<file path="src/rtl/servo_pkg.sv">
// Shared timing defaults, angle/width types and the angle-to-pulse-width conversion
// used by every servo PWM channel.
package servo_pkg;

  localparam int unsigned DEF_FRAME_CYCLES = 1000000;
  localparam int unsigned DEF_MIN_CYCLES   = 50000;
  localparam int unsigned DEF_CYC_PER_DEG  = 275;
  localparam int unsigned DEF_MAX_ANGLE    = 180;
  localparam int unsigned DEF_ANGLE_W      = 8;
  localparam int unsigned DEF_WIDTH_W      = $clog2(DEF_FRAME_CYCLES + 1);

  typedef logic [DEF_ANGLE_W-1:0] angle_t;
  typedef logic [DEF_WIDTH_W-1:0] width_t;

  function automatic logic [31:0] angle_to_width(input logic [31:0]  angle,
                                                 input int unsigned min_cycles,
                                                 input int unsigned cyc_per_deg);
    return min_cycles + angle * cyc_per_deg;
  endfunction

endpackage

</file>
<file path="src/rtl/servo_slew_channel.sv">
// One servo channel: target, slew-limited active angle and committed pulse width,
// plus the registered pulse compare against the shared frame counter.
module servo_slew_channel
  import servo_pkg::*;
#(
  parameter int unsigned ANGLE_W     = DEF_ANGLE_W,
  parameter int unsigned WIDTH_W     = DEF_WIDTH_W,
  parameter int unsigned MIN_CYCLES  = DEF_MIN_CYCLES,
  parameter int unsigned CYC_PER_DEG = DEF_CYC_PER_DEG,
  parameter int unsigned RESET_ANGLE = 90,
  parameter int unsigned SLEW_DEG    = 0
) (
  input  logic               clk,
  input  logic               rst_n,
  input  logic               enable,
  input  logic [WIDTH_W-1:0] cnt,
  input  logic               wr_en,
  input  logic [ANGLE_W-1:0] wr_angle,
  input  logic               step_en,
  input  logic               load_en,
  output logic               servo_bit
);

  localparam logic signed [ANGLE_W:0] SLEW_LIM  = (ANGLE_W+1)'(SLEW_DEG);
  localparam logic [ANGLE_W-1:0]      RST_ANG   = ANGLE_W'(RESET_ANGLE);
  localparam logic [WIDTH_W-1:0]      RST_WIDTH =
    WIDTH_W'(angle_to_width(32'(RESET_ANGLE), MIN_CYCLES, CYC_PER_DEG));

  // Signed distance to target, saturated to +/-SLEW_LIM; result never leaves [cur, tgt].
  function automatic logic [ANGLE_W-1:0] slew_step(input logic [ANGLE_W-1:0] tgt,
                                                   input logic [ANGLE_W-1:0] cur);
    logic signed [ANGLE_W:0] diff;
    logic signed [ANGLE_W:0] nxt;
    diff = $signed({1'b0, tgt}) - $signed({1'b0, cur});
    if (SLEW_DEG != 0) begin
      if (diff > SLEW_LIM)       diff = SLEW_LIM;
      else if (diff < -SLEW_LIM) diff = -SLEW_LIM;
    end
    nxt = $signed({1'b0, cur}) + diff;
    return nxt[ANGLE_W-1:0];
  endfunction

  logic [ANGLE_W-1:0] target_p0;
  logic [ANGLE_W-1:0] active_p1;
  logic [WIDTH_W-1:0] width_p2;

  always_ff @(posedge clk or negedge rst_n) begin
    if (!rst_n) begin
      target_p0 <= RST_ANG;
      active_p1 <= RST_ANG;
      width_p2  <= RST_WIDTH;
      servo_bit <= 1'b0;
    end else begin
      // p0: latest accepted write
      if (wr_en)   target_p0 <= wr_angle;
      // p1: one slew step per frame, two cycles before the boundary
      if (step_en) active_p1 <= slew_step(target_p0, active_p1);
      // p2: width committed on the last cycle of the frame
      if (load_en) width_p2  <= WIDTH_W'(angle_to_width(32'(active_p1), MIN_CYCLES, CYC_PER_DEG));
      servo_bit <= enable && (cnt < width_p2);
    end
  end

endmodule

</file>
<file path="src/rtl/servo_pwm_bank.sv">
// N-channel hobby-servo PWM bank: shared frame counter, angle write port with clamping,
// frame-boundary commit strobes and the per-channel pulse generators.
module servo_pwm_bank
  import servo_pkg::*;
#(
  parameter int unsigned N_CH         = 4,
  parameter int unsigned ANGLE_W      = DEF_ANGLE_W,
  parameter int unsigned FRAME_CYCLES = DEF_FRAME_CYCLES,
  parameter int unsigned MIN_CYCLES   = DEF_MIN_CYCLES,
  parameter int unsigned CYC_PER_DEG  = DEF_CYC_PER_DEG,
  parameter int unsigned MAX_ANGLE    = DEF_MAX_ANGLE,
  parameter int unsigned RESET_ANGLE  = 90,
  parameter int unsigned SLEW_DEG     = 0,
  localparam int unsigned CH_W        = (N_CH > 1) ? $clog2(N_CH) : 1
) (
  input  logic               clk,
  input  logic               rst_n,
  input  logic               enable,
  input  logic               wr_valid,
  output logic               wr_ready,
  input  logic [CH_W-1:0]    wr_ch,
  input  logic [ANGLE_W-1:0] wr_angle,
  output logic [N_CH-1:0]    servo_out,
  output logic               frame_tick,
  output logic               sat_err
);

  localparam int unsigned        WIDTH_W  = $clog2(FRAME_CYCLES + 1);
  localparam logic [WIDTH_W-1:0] CNT_STEP = WIDTH_W'(FRAME_CYCLES - 2);
  localparam logic [WIDTH_W-1:0] CNT_LOAD = WIDTH_W'(FRAME_CYCLES - 1);
  localparam logic [ANGLE_W-1:0] MAX_ANG  = ANGLE_W'(MAX_ANGLE);

  if (FRAME_CYCLES < MIN_CYCLES + MAX_ANGLE * CYC_PER_DEG + 2) begin : g_bad_frame
    $error("servo_pwm_bank: FRAME_CYCLES cannot hold the longest pulse plus commit cycles");
  end
  if (MAX_ANGLE >= (1 << ANGLE_W)) begin : g_bad_angle
    $error("servo_pwm_bank: MAX_ANGLE does not fit in ANGLE_W bits");
  end
  if (N_CH < 1 || N_CH > 16) begin : g_bad_nch
    $error("servo_pwm_bank: N_CH must be 1..16");
  end

  function automatic logic [ANGLE_W-1:0] clamp_angle(input logic [ANGLE_W-1:0] a);
    return (a > MAX_ANG) ? MAX_ANG : a;
  endfunction

  logic [WIDTH_W-1:0] cnt_p0;
  logic               rdy_q;
  logic               step_en;
  logic               load_en;
  logic               wr_fire;
  logic [ANGLE_W-1:0] wr_angle_sat;
  logic [N_CH-1:0]    wr_en;

  // Writes are refused on the slew-step cycle so a target never changes under the commit.
  assign step_en      = enable && (cnt_p0 == CNT_STEP);
  assign load_en      = enable && (cnt_p0 == CNT_LOAD);
  assign wr_ready     = rdy_q && !step_en;
  assign wr_fire      = wr_valid && wr_ready;
  assign wr_angle_sat = clamp_angle(wr_angle);

  always_ff @(posedge clk or negedge rst_n) begin
    if (!rst_n) begin
      cnt_p0     <= '0;
      rdy_q      <= 1'b0;
      frame_tick <= 1'b0;
      sat_err    <= 1'b0;
    end else begin
      rdy_q      <= 1'b1;
      frame_tick <= enable && (cnt_p0 == '0);
      if (!enable || cnt_p0 == CNT_LOAD) cnt_p0 <= '0;
      else                               cnt_p0 <= cnt_p0 + 1'b1;
      if (wr_fire && wr_angle > MAX_ANG) sat_err <= 1'b1;
    end
  end

  for (genvar i = 0; i < N_CH; i++) begin : g_ch
    assign wr_en[i] = wr_fire && (32'(wr_ch) == i);

    servo_slew_channel #(
      .ANGLE_W    (ANGLE_W),
      .WIDTH_W    (WIDTH_W),
      .MIN_CYCLES (MIN_CYCLES),
      .CYC_PER_DEG(CYC_PER_DEG),
      .RESET_ANGLE(RESET_ANGLE),
      .SLEW_DEG   (SLEW_DEG)
    ) u_ch (
      .clk      (clk),
      .rst_n    (rst_n),
      .enable   (enable),
      .cnt      (cnt_p0),
      .wr_en    (wr_en[i]),
      .wr_angle (wr_angle_sat),
      .step_en  (step_en),
      .load_en  (load_en),
      .servo_bit(servo_out[i])
    );
  end

endmodule

</file>
<file path="config.mk">
export PLATFORM = ihp-sg13g2
export DESIGN_NAME = servo_pwm_bank
export DESIGN_NICKNAME = d
export VERILOG_FILES = /design/src/rtl/servo_pkg.sv /design/src/rtl/servo_slew_channel.sv /design/src/rtl/servo_pwm_bank.sv
export SDC_FILE = /design/constraint.sdc
export NUM_CORES = 1
export LEC_CHECK = 0
export BUFFER_PORTS_ARGS = -buffer_cell sg13g2_buf_1
export CORE_ASPECT_RATIO = 1.4
export CORE_MARGIN = 25
export CORE_UTILIZATION = 69
export CTS_CLUSTER_SIZE = 7
export DETAILED_ROUTE_END_ITERATION = 7
export GPL_TIMING_DRIVEN = 0
export HOLD_SLACK_MARGIN = 0.05
export MAX_ROUTING_LAYER = Metal4
export PLACE_DENSITY = 0.95
export SYNTH_ARGS = -nofsm -noshare
export SYNTH_HDL_FRONTEND = slang
export SYNTH_SLANG_ARGS = --single-unit
</file>
<file path="constraint.sdc">
create_clock -name clk -period 2.85 [get_ports clk]
set_input_delay 0.57 -clock clk [delete_from_list [all_inputs] [get_ports clk]]
set_output_delay 0.57 -clock clk [all_outputs]
set_load 0.005 [all_outputs]
</file>
==> impl_metrics.csv, run 1 <==
group,metric,value,unit
clock_network,cts_root_buffer,"buf_8",
clock_network,cts_buffer_depth,3,
drt,dr_wl_metal4,10100,um
floorplan,dieHeight,271,um
drt,drt_pass1_iterations,5,
synthesis,avgSynthCellArea,13.3,um^2
clock_network,hold_buffers,0,
clock_network,cts_tree,"built",
clock_network,clock_latency,0.39,ns
final_layout,layout_commonest_cell,"buf_1",
global_routing,grt_pass1_wl,91600,um
place,hpwl,44200,um
critical_path,crit_start,"cnt_p0[1]$_DFF_PN0_",
drt,drc,0,
sta,tightest_slew,0.381,ns
critical_path,cp.required,2.28,ns
drt,avgRoutedWirePerCell,29.2,um
drt,wl_metal2,26900,um
drt,dr.first_iter.drc_count,1929,
sta,hold_violations,0,
power,ir_worst_vdd,11900,uV
sta,rsz0062_at_grt,"no",
sta,min_period_over_period,0.935,
sta,whs,0.285,ns
sta,slew_headroom,0.848,
run_status,status,"complete, but fails checks",
sta,setup_viol,0,
power,cellLeakagePower,693,nW
global_routing,grt_usage,0.192,
synthesis,syn_area,24000,um^2
critical_path,cp-end-kind,"output port",
clock_network,cts_buffers,49,
critical_path,cp_data_arrival_time,2.10,ns
drt,wl_metal3,21900,um
synthesis,synthDistinctLibCells,40,
global_routing,grt_pass1_vias,13500,
power,powerDensity,213,nW/um^2
power,power.total,5.71,mW
final_layout,area_growth_syn_to_layout,11.3,%
synthesis,synth_nets,1820,
floorplan,start_util,0.698,
critical_path,startpoint_type,"flip-flop",
final_layout,diodes,0,
place,numPortBuffers,16,
sta,timing.fmax,375,MHz
final_layout,drive_gt1_frac,0.0871,
global_routing,grt_max_degree,17,
clock_network,clock_sinks,159,
sta,setup-tns-final,0,ns
global_routing,antenna_found_initial,0,
run,max-cap-violations,0,
synthesis,yosys_warnings,1,
sta,period_minus_slack,2.67,ns
critical_path,regToRegStartpoint,"g_ch[3].u_ch.active_p1[5]$_DFFE_PN0P_",
final_layout,utilization,0.777,
sta,clock_skew,0.0253,ns
floorplan,die-area,56200,um^2
worst_hold_path,hp-class,"flip-flop to flip-flop",
synthesis,synth_top_area_cell,"dfrbpq_1",
synthesis,synth_area_leaders,"dfrbpq_1, o21ai_1, xnor2_1",
floorplan,std_cell_rows,58,
floorplan,ios,21,
clock_network,htreeDepth,5,
critical_path,worstSetupPathType,"flip-flop to output port",
drt,drt-total-wl,59000,um
synthesis,syn_inst,1806,
final_layout,layout.nets,2036,
floorplan,core_area,34400,um^2
run_status,violations,"fanout limit",
global_routing,grt-ovfl-total,0,
floorplan,taps,0,
place,pre_cts_slack,0.331,ns
drt,antenna_left,0,
clock_network,path_clk_slew,0.03,ns
floorplan,die_width,208,um
sta,layout_setup_ws,0.185,ns
synthesis,synth-seq-cells,159,
synthesis,yosysSeqAreaShare,0.324,
synthesis,synth.top_cell.area_share,0.324,
final_layout,layout_common_cells,"buf_1, o21ai_1, nand2_1, dfrbpq_1, nor2_1",
sta,drv_fanout,1,
place,globalplace.congestion,0.666,
critical_path,cp_max_fo,8,
drt,routed.top_layer,"Metal4",
drt,via_per_inst,7.41,
worst_hold_path,min_from,"g_ch[2].u_ch.width_p2[1]$_DFFE_PN1P_",
drt,via_count,15000,
sta,slew_viol_final,0,
state kept, by name, indices dropped and copies added, names as in the netlist:
signal / count
g_ch.u_ch.width_p2: 68
g_ch.u_ch.active_p1: 32
g_ch.u_ch.target_p0: 32
cnt_p0: 20
g_ch.u_ch.servo_bit: 4
frame_tick: 1
rdy_q: 1
sat_err: 1
synth_stat cells (all sizes together):
master / number
or4: 2
nand4: 22
buf: 206
inv: 77
nor3: 46
a21o: 15
and4: 10
dfrbpq: 159
tiehi: 1
o21ai: 229
nor4: 21
nor2b: 59
nand2: 211
nand3: 50
a221oi: 60
mux2: 41
nor2: 138
xor2: 53
a21oi: 117
or3: 9
and2: 38
nand2b: 46
or2: 21
a22oi: 36
xnor2: 107
and3: 18
nand3b: 14
critical path, cell delays in order (launching register included):
cell      delay [ns]
dfrbpq_1        0.17
buf_2           0.10
buf_2           0.15
and4_1          0.16
nand4_1         0.17
nor3_1          0.11
and2_1          0.12
buf_4           0.10
buf_2           0.14
buf_1           0.15
buf_2           0.19
nor2b_1         0.07
buf_1           0.09
logic make-up (layout without fill, tap and decap cells):
| kind of cell | count (synthesis) | in the layout | synth area share |
|---|---|---|---|
| AO/OA/AOI/OAI | 457 | 457 | 0.192 |
| XOR/XNOR | 160 | 160 | 0.0967 |
| buffers and inverters | 283 | 498 | 0.102 |
| flip-flops | 159 | 159 | 0.324 |
| multiplexers | 41 | 41 | 0.0310 |
| other | 1 | 1 | 0.000302 |
| AND/OR/NAND/NOR | 705 | 705 | 0.255 |
metrics by stage:
step,instance area (um^2),cells
2_1_floorplan,24000,1806
3_3_place_gp,24100,1822
3_5_place_dp,25200,1971
4_1_cts,26700,2021
5_1_grt,26800,2021
6_report,26800,2021
metal layers:
metal,vias up,track usage
Metal4,0,0.0321
Metal2,6826,0.368
Metal1,6714,-
Metal3,1444,0.179
Metal5,-,-
power breakdown:
part	internal [mW]	switching [mW]
Sequential	3.06	0.0417
Combinational	0.0620	0.0913
Clock	1.67	0.781
Total	4.79	0.914
path summary, 6_finish.rpt:
check                                                         to  slack (ns)  depth (start not counted)
min in group asynchronous  g_ch[3].u_ch.active_p1[7]$_DFFE_PN0P_        0.82                          3
hold reg to reg             g_ch[2].u_ch.width_p2[1]$_DFFE_PN1P_        0.28                          2
hold / removal              g_ch[2].u_ch.width_p2[1]$_DFFE_PN1P_        0.28                          2
setup reg to reg           g_ch[3].u_ch.width_p2[13]$_DFFE_PN1P_        0.19                         15
max in group asynchronous  g_ch[2].u_ch.target_p0[4]$_DFFE_PN1P_        1.25                          6
setup / recovery                                        wr_ready        0.18                         12
area by class of cell:
| cell class | count | area (um^2) |
|---|---|---|
| tie | 1 | 7.26 |
| sequential | 159 | 7790 |
| clock buffer | 49 | 1500 |
| timing repair buffer | 165 | 1200 |
| clock inverter | 1 | 5.44 |
| multi-input combinational | 1363 | 13800 |
| fill | 1340 | 7660 |
| buffer | 206 | 2010 |
| inverter | 77 | 428 |
timing repair:
action                                  in CTS  in global routing
setup buffers                                0                  0
endpoints found under the setup margin       1                  1
pin swaps                                    0                  0
gates resized for setup                      1                  4
cloned                                       0                  0
(Power assumes the default switching activity.)
==> run 2, diff against run 1 <==
- CORE_UTILIZATION: 69 -> 70
- CTS_BUF_LIST: default -> sg13g2_buf_2
==> run 2 against run 1 <==
Effect of this change: the run still ends with fanout limit unresolved; worst hold slack worse by 0.010 ns; worst setup slack worse by 0.025 ns; combinational power about the same; clock skew down 0.0032 ns.
==> impl_metrics.csv, run 2 (same netlist as run 1, synthesis figures left out) <==
group,metric,value,unit
run_status,status,"complete, but fails checks",
run_status,violations,"fanout limit",
floorplan,dieHeight,269,um
clock_network,cts_tree,"built",
power,cellLeakagePower,656,nW
drt,avgRoutedWirePerCell,28.0,um
final_layout,top_register,"g_ch.u_ch.width_p2",
critical_path,cp.required,2.28,ns
global_routing,grt_pass1_wl,89300,um
final_layout,multiInputGateArea,13800,um^2
sta,slew_headroom,0.863,
worst_hold_path,hp-class,"flip-flop to flip-flop",
critical_path,startpoint_type,"flip-flop",
sta,setup_viol,0,
clock_network,cts_buffer_depth,3,
drt,dr.first_iter.drc_count,1660,
final_layout,layout.cells.non_filler,2022,
clock_network,clock_latency,0.45,ns
power,ir_worst_vdd,6750,uV
floorplan,die_width,207,um
final_layout,diodes,0,
critical_path,reg2regPathDepth,15,
drt,drt_pass1_iterations,5,
sta,min_period_over_period,0.944,
floorplan,std_cell_rows,57,
sta,layout_setup_ws,0.160,ns
critical_path,cp_max_fo,8,
drt,via_per_inst,7.21,
final_layout,largest_register_ffs,68,
clock_network,htreeDepth,5,
final_layout,seqCellArea,7790,um^2
sta,clock_skew,0.0220,ns
sta,timing.fmax,372,MHz
final_layout,layout_commonest_cell,"buf_1",
floorplan,core_area,33600,um^2
clock_network,clock_sinks,159,
clock_network,cts_root_buffer,"buf_2",
place,globalplace.congestion,0.679,
drt,drt-total-wl,56600,um
drt,drc,0,
sta,period_minus_slack,2.69,ns
final_layout,area_growth_syn_to_layout,7.05,%
clock_network,path_clk_slew,0.07,ns
sta,hold_violations,0,
final_layout,top_regs,"g_ch.u_ch.width_p2 (68), g_ch.u_ch.active_p1 (32), g_ch.u_ch.target_p0 (32)",
place,pre_cts_slack,0.320,ns
drt,via_count,14600,
final_layout,fin_area,25700,um^2
critical_path,worstSetupPathType,"flip-flop to output port",
global_routing,grt-ovfl-total,0,
critical_path,cp-end-kind,"output port",
global_routing,grt_usage,0.186,
sta,slew_viol_final,0,
final_layout,n_fill_cell,1446,
power,powerDensity,160,nW/um^2
run,max-cap-violations,0,
final_layout,layout.nets,2037,
clock_network,cts_buffers,49,
global_routing,grt_max_degree,17,
final_layout,drive_gt1_frac,0.0880,
drt,antenna_left,0,
global_routing,grt_pass1_vias,13400,
place,placed_cells,1971,
critical_path,reg2reg_slack,0.26,ns
critical_path,regToRegStartpoint,"cnt_p0[1]$_DFF_PN0_",
clock_network,hold_buffers,0,
global_routing,antenna_found_initial,0,
critical_path,crit_start,"cnt_p0[1]$_DFF_PN0_",
floorplan,start_util,0.715,
critical_path,crit_end,"wr_ready",
floorplan,taps,0,
sta,drv_fanout,1,
floorplan,die-area,55600,um^2
final_layout,layout_common_cells,"buf_1, o21ai_1, nand2_1, dfrbpq_1, nor2_1",
sta,tightest_slew,0.342,ns
floorplan,ios,21,
place,numPortBuffers,16,
place,post_dp_cell_area,25200,um^2
critical_path,r2r-end,"g_ch[3].u_ch.width_p2[15]$_DFFE_PN0P_",
place,hpwl,45100,um
critical_path,cp_data_arrival_time,2.12,ns
sta,setup-tns-final,0,ns
==> run 2: final cells by class <==
class	instances	share of cell area
multi-input cells	1363	0.537
flip-flops and latches	159	0.303
plain buffers	206	0.0784
repair buffers	166	0.0478
clock buffers	49	0.0173
inverters	77	0.0166
tie cells	1	0.000282
clock inverters	1	0.000212
==> run 2: repair_timing <==
item                       4_1_cts  5_1_grt
gates resized for setup          5        5
setup endpoints to repair        1        1
setup buffers                    0        1
==> run 2: critical path: stages, from the launching register on <==
cell	delay, ns
dfrbpq_1	0.19
buf_2	0.10
buf_4	0.14
and4_1	0.15
nand4_1	0.19
nor3_1	0.14
and2_1	0.12
buf_4	0.10
buf_2	0.14
buf_2	0.14
buf_4	0.14
nor2b_1	0.05
buf_1	0.08
==> run 2: worst min path at each step <==
stage                                     startpoint                                    end  cells past startpoint
6_report       g_ch[3].u_ch.target_p0[0]$_DFFE_PN0P_  g_ch[3].u_ch.active_p1[0]$_DFFE_PN0P_                      2
5_1_grt                                  wr_angle[0]  g_ch[3].u_ch.target_p0[0]$_DFFE_PN0P_                      3
4_1_cts        g_ch[3].u_ch.target_p0[0]$_DFFE_PN0P_  g_ch[3].u_ch.active_p1[0]$_DFFE_PN0P_                      2
3_5_place_dp   g_ch[3].u_ch.target_p0[6]$_DFFE_PN1P_  g_ch[3].u_ch.active_p1[6]$_DFFE_PN1P_                      2
3_3_place_gp                     sat_err$_DFFE_PN0P_                    sat_err$_DFFE_PN0P_                      2
2_1_floorplan  g_ch[0].u_ch.target_p0[0]$_DFFE_PN0P_  g_ch[0].u_ch.active_p1[0]$_DFFE_PN0P_                      2
==> run 2: report_power, final <==
part / switching (mW) / internal [mW]
Combinational: 0.0932 / 0.0626
Sequential: 0.0412 / 3.04
Clock: 0.544 / 0.340
==> run 2: metal layers <==
metal   vias to the layer above  GRT usage  routed length (um)
Metal3                     1333      0.175               21200
Metal1                     6693          -                   -
Metal5                        -          -                   0
Metal2                     6557      0.357               26400
Metal4                        0     0.0305                8920
==> run 2: metrics by stage <==
step           total power [mW]   util  hold slack (ns)
6_report                   4.12  0.765            0.275
3_3_place_gp               3.28  0.718            0.269
5_1_grt                    4.22  0.765            0.274
4_1_cts                    4.10  0.764            0.281
3_5_place_dp               3.28  0.750            0.276
2_1_floorplan              3.19      -            0.262
==> run 3, diff against run 2 <==
--- a/config.mk
+++ b/config.mk
@@ -6,4 +6,5 @@
 export NUM_CORES = 1
 export LEC_CHECK = 0
+export ABC_AREA = 1
 export BUFFER_PORTS_ARGS = -buffer_cell sg13g2_buf_1
 export CORE_ASPECT_RATIO = 1.4
@@ -11,5 +12,5 @@
 export CORE_UTILIZATION = 70
 export CTS_BUF_LIST = sg13g2_buf_2
-export CTS_CLUSTER_SIZE = 7
+export CTS_CLUSTER_SIZE = 8
 export DETAILED_ROUTE_END_ITERATION = 7
 export GPL_TIMING_DRIVEN = 0
==> constraint.sdc (replaced) <==
create_clock -name clk -period 2.85 [get_ports clk]
set_input_delay 0.285 -clock clk [delete_from_list [all_inputs] [get_ports clk]]
set_output_delay 0.285 -clock clk [all_outputs]
set_load 0.005 [all_outputs]
==> run 3 against run 2 <==
Effect of this change: the run still ends with fanout limit unresolved; sequential power barely moved; maximum frequency increased by 4.0%; first-iteration DRC count shrank 31%; die area down 8.4%; combinational power shrank 5%; count of clock-buffer cells in the layout did not move; power hardly changed; sequential share of layout area grew 4.1 points; global-route usage decreased by 3.3 points; cell count is 7.0% lower; critical path type is now flip-flop to flip-flop; critical endpoint is now g_ch[2].u_ch.target_p0[0]$_DFFE_PN0P_; largest cell class unchanged; largest power group unchanged.
==> impl_metrics.csv, run 3 <==
group,metric,value,unit
global_routing,grt-ovfl-total,0,
floorplan,core_area,30100,um^2
place,pre_cts_slack,0.343,ns
place,numPortBuffers,20,
synthesis,yosysSeqAreaShare,0.363,
synthesis,synth_area_leaders,"dfrbpq_1, nand2_1, xnor2_1",
synthesis,synth.top_cell.area_share,0.363,
floorplan,taps,0,
critical_path,cp_max_fo,8,
drt,antenna_left,0,
global_routing,grt_pass1_wl,67000,um
place,post_dp_cell_area,22200,um^2
synthesis,synth_nets,1748,
sta,slew_headroom,0.838,
clock_network,cts_buffer_depth,3,
clock_network,hold_buffers,0,
clock_network,clock_latency,0.44,ns
final_layout,seqCellArea,7790,um^2
drt,avgRoutedWirePerCell,22.7,um
final_layout,largest_register_ffs,68,
critical_path,cp.required,3.14,ns
drt,drc,0,
synthesis,synth-seq-cells,159,
sta,hold_violations,0,
final_layout,layout_common_cells,"nand2_1, inv_1, nor2_1, dfrbpq_1, o21ai_1",
final_layout,fin_area,22600,um^2
clock_network,postCtsSetupBuffers,0,
synthesis,synth_top_area_cell,"dfrbpq_1",
floorplan,die-area,50900,um^2
synthesis,yosys_warnings,1,
sta,whs,0.109,ns
synthesis,synthDistinctLibCells,35,
global_routing,grt_pass1_vias,10700,
drt,via_count,11700,
final_layout,layout_commonest_cell,"nand2_1",
synthesis,syn_inst,1734,
drt,drt-total-wl,42600,um
power,power.total,4.12,mW
sta,setup_viol,0,
synthesis,synth.most_common_cell,"nand2_1",
sta,clock_skew,0.0181,ns
final_layout,layout.cells.non_filler,1880,
worst_hold_path,hp-class,"primary input to flip-flop",
synthesis,synth_flop_cell,"dfrbpq_1",
floorplan,std_cell_rows,54,
power,powerDensity,182,nW/um^2
clock_network,cts_tree,"built",
power,p_int,3.44,mW
place,hpwl,34400,um
sta,drv_fanout,1,
critical_path,cp_data_arrival_time,2.87,ns
floorplan,die_width,198,um
final_layout,top_regs,"g_ch.u_ch.width_p2 (68), g_ch.u_ch.active_p1 (32), g_ch.u_ch.target_p0 (32)",
clock_network,htreeDepth,5,
global_routing,antenna_found_initial,0,
final_layout,n_fill_cell,1380,
floorplan,dieHeight,257,um
critical_path,startpoint_type,"flip-flop",
final_layout,drive_gt1_frac,0.0713,
sta,tightest_slew,0.407,ns
power,seqPwrFrac,0.746,
power,power.clock.fraction,0.218,
final_layout,diodes,0,
power,comb_power_share,0.036,
power,switching_power,681,uW
final_layout,layout.nets,1895,
sta,slew_viol_final,0,
floorplan,start_util,0.714,
drt,drt_pass1_iterations,5,
synthesis,syn_area,21500,um^2
synthesis,synth.top_cells.by_count,"nand2_1, inv_1, nor2_1, dfrbpq_1, o21ai_1",
synthesis,avgSynthCellArea,12.4,um^2
sta,period_minus_slack,2.59,ns
sta,rsz0062_at_grt,"no",
drt,dr.first_iter.drc_count,1147,
power,cellLeakagePower,587,nW
drt,via_per_inst,6.22,
clock_network,cts_root_buffer,"buf_2",
critical_path,worstSetupPathType,"flip-flop to flip-flop",
power,ir_worst_vdd,4270,uV
critical_path,cp-end-kind,"flip-flop",
run_status,violations,"fanout limit",
final_layout,area_growth_syn_to_layout,5.38,%
clock_network,cts_buffers,49,
clock_network,cts_resized,0,
clock_network,path_clk_slew,0.06,ns
sta,min_period_over_period,0.907,
sta,timing.fmax,387,MHz
global_routing,grt_max_degree,17,
place,globalplace.congestion,0.618,
sta,layout_setup_ws,0.264,ns
run,max-cap-violations,0,
clock_network,clock_sinks,159,
global_routing,grt_usage,0.154,
run_status,status,"complete, but fails checks",
final_layout,top_register,"g_ch.u_ch.width_p2",
floorplan,ios,21,
final_layout,multiInputGateArea,11600,um^2
place,placed_cells,1829,
power,swShare,0.165,
run 3: changes by cell type after synthesis, moves of 30 or more:
cell / delta
nor2_1: +59
nor2b_1: -30
inv_1: +133
mux2_1: -37
buf_1: -72
buf_2: -46
nand3_1: +47
nand2_1: +200
a221oi_1: -57
o21ai_1: -100
run 3: kinds of logic after synthesis:
kind of cell,share of synthesized area
AO/OA/AOI/OAI,0.112
buffers and inverters,0.0981
other,0.000338
XOR/XNOR,0.0980
flip-flops,0.363
AND/OR/NAND/NOR,0.325
multiplexers,0.00338
run 3: metal layers:
metal	vias to the layer above	track usage	wire, um
Metal5	-	-	0
Metal3	732	0.140	15400
Metal4	0	0.0209	5700
Metal2	5080	0.304	21500
Metal1	5887	-	-
run 3: layout make-up:
| class | count | area share |
|---|---|---|
| inverters | 217 | 0.0533 |
| tie cells | 1 | 0.000321 |
| multi-input cells | 1282 | 0.511 |
| clock buffers | 49 | 0.0196 |
| plain buffers | 75 | 0.0398 |
| flip-flops and latches | 159 | 0.344 |
| clock inverters | 1 | 0.000241 |
| repair buffers | 96 | 0.0312 |
run 3: worst paths after layout:
check / to / slack (ns) / cells after the start / start
min in group asynchronous: g_ch[1].u_ch.active_p1[6]$_DFFE_PN1P_ / 0.42 / 3 / rst_n
min: cnt_p0[0]$_DFF_PN0_ / 0.11 / 3 / enable
max reg2reg: g_ch[2].u_ch.target_p0[0]$_DFFE_PN0P_ / 0.26 / 17 / cnt_p0[11]$_DFF_PN0_
min reg2reg: g_ch[0].u_ch.active_p1[6]$_DFFE_PN1P_ / 0.29 / 2 / g_ch[0].u_ch.target_p0[6]$_DFFE_PN1P_
max in group asynchronous: g_ch[1].u_ch.width_p2[2]$_DFFE_PN1P_ / 1.81 / 5 / rst_n
max: g_ch[2].u_ch.target_p0[0]$_DFFE_PN0P_ / 0.26 / 17 / cnt_p0[11]$_DFF_PN0_
run 3: power by group through the flow:
stage | Clock (mW) | Sequential, mW | Combinational (mW)
3_5_place_dp | 0 | 3.13 | 0.144
4_1_cts | 0.887 | 3.07 | 0.145
6_report | 0.897 | 3.07 | 0.148
2_1_floorplan | 0 | 3.12 | 0.0714
3_3_place_gp | 0 | 3.15 | 0.122
5_1_grt | 0.985 | 3.07 | 0.164
run 3: critical path, cell delays in order (launching register included):
cell and delay, ns:
dfrbpq_1 0.19, buf_4 0.09, buf_1 0.18, inv_1 0.20, nand3_1 0.10, nor4_1 0.06
and2_1 0.08, nand2_1 0.08, buf_4 0.13, buf_1 0.23, inv_2 0.11, nor2b_1 0.11
nand2_1 0.12, nor2_1 0.10, nand2_1 0.24, buf_2 0.15, buf_1 0.14, o21ai_1 0.12
run 3: through the flow:
step	utilization	TNS (ns)
2_1_floorplan	-	0
3_3_place_gp	0.719	-184.39
3_5_place_dp	0.737	0
4_1_cts	0.752	0
5_1_grt	0.752	0
6_report	0.752	0
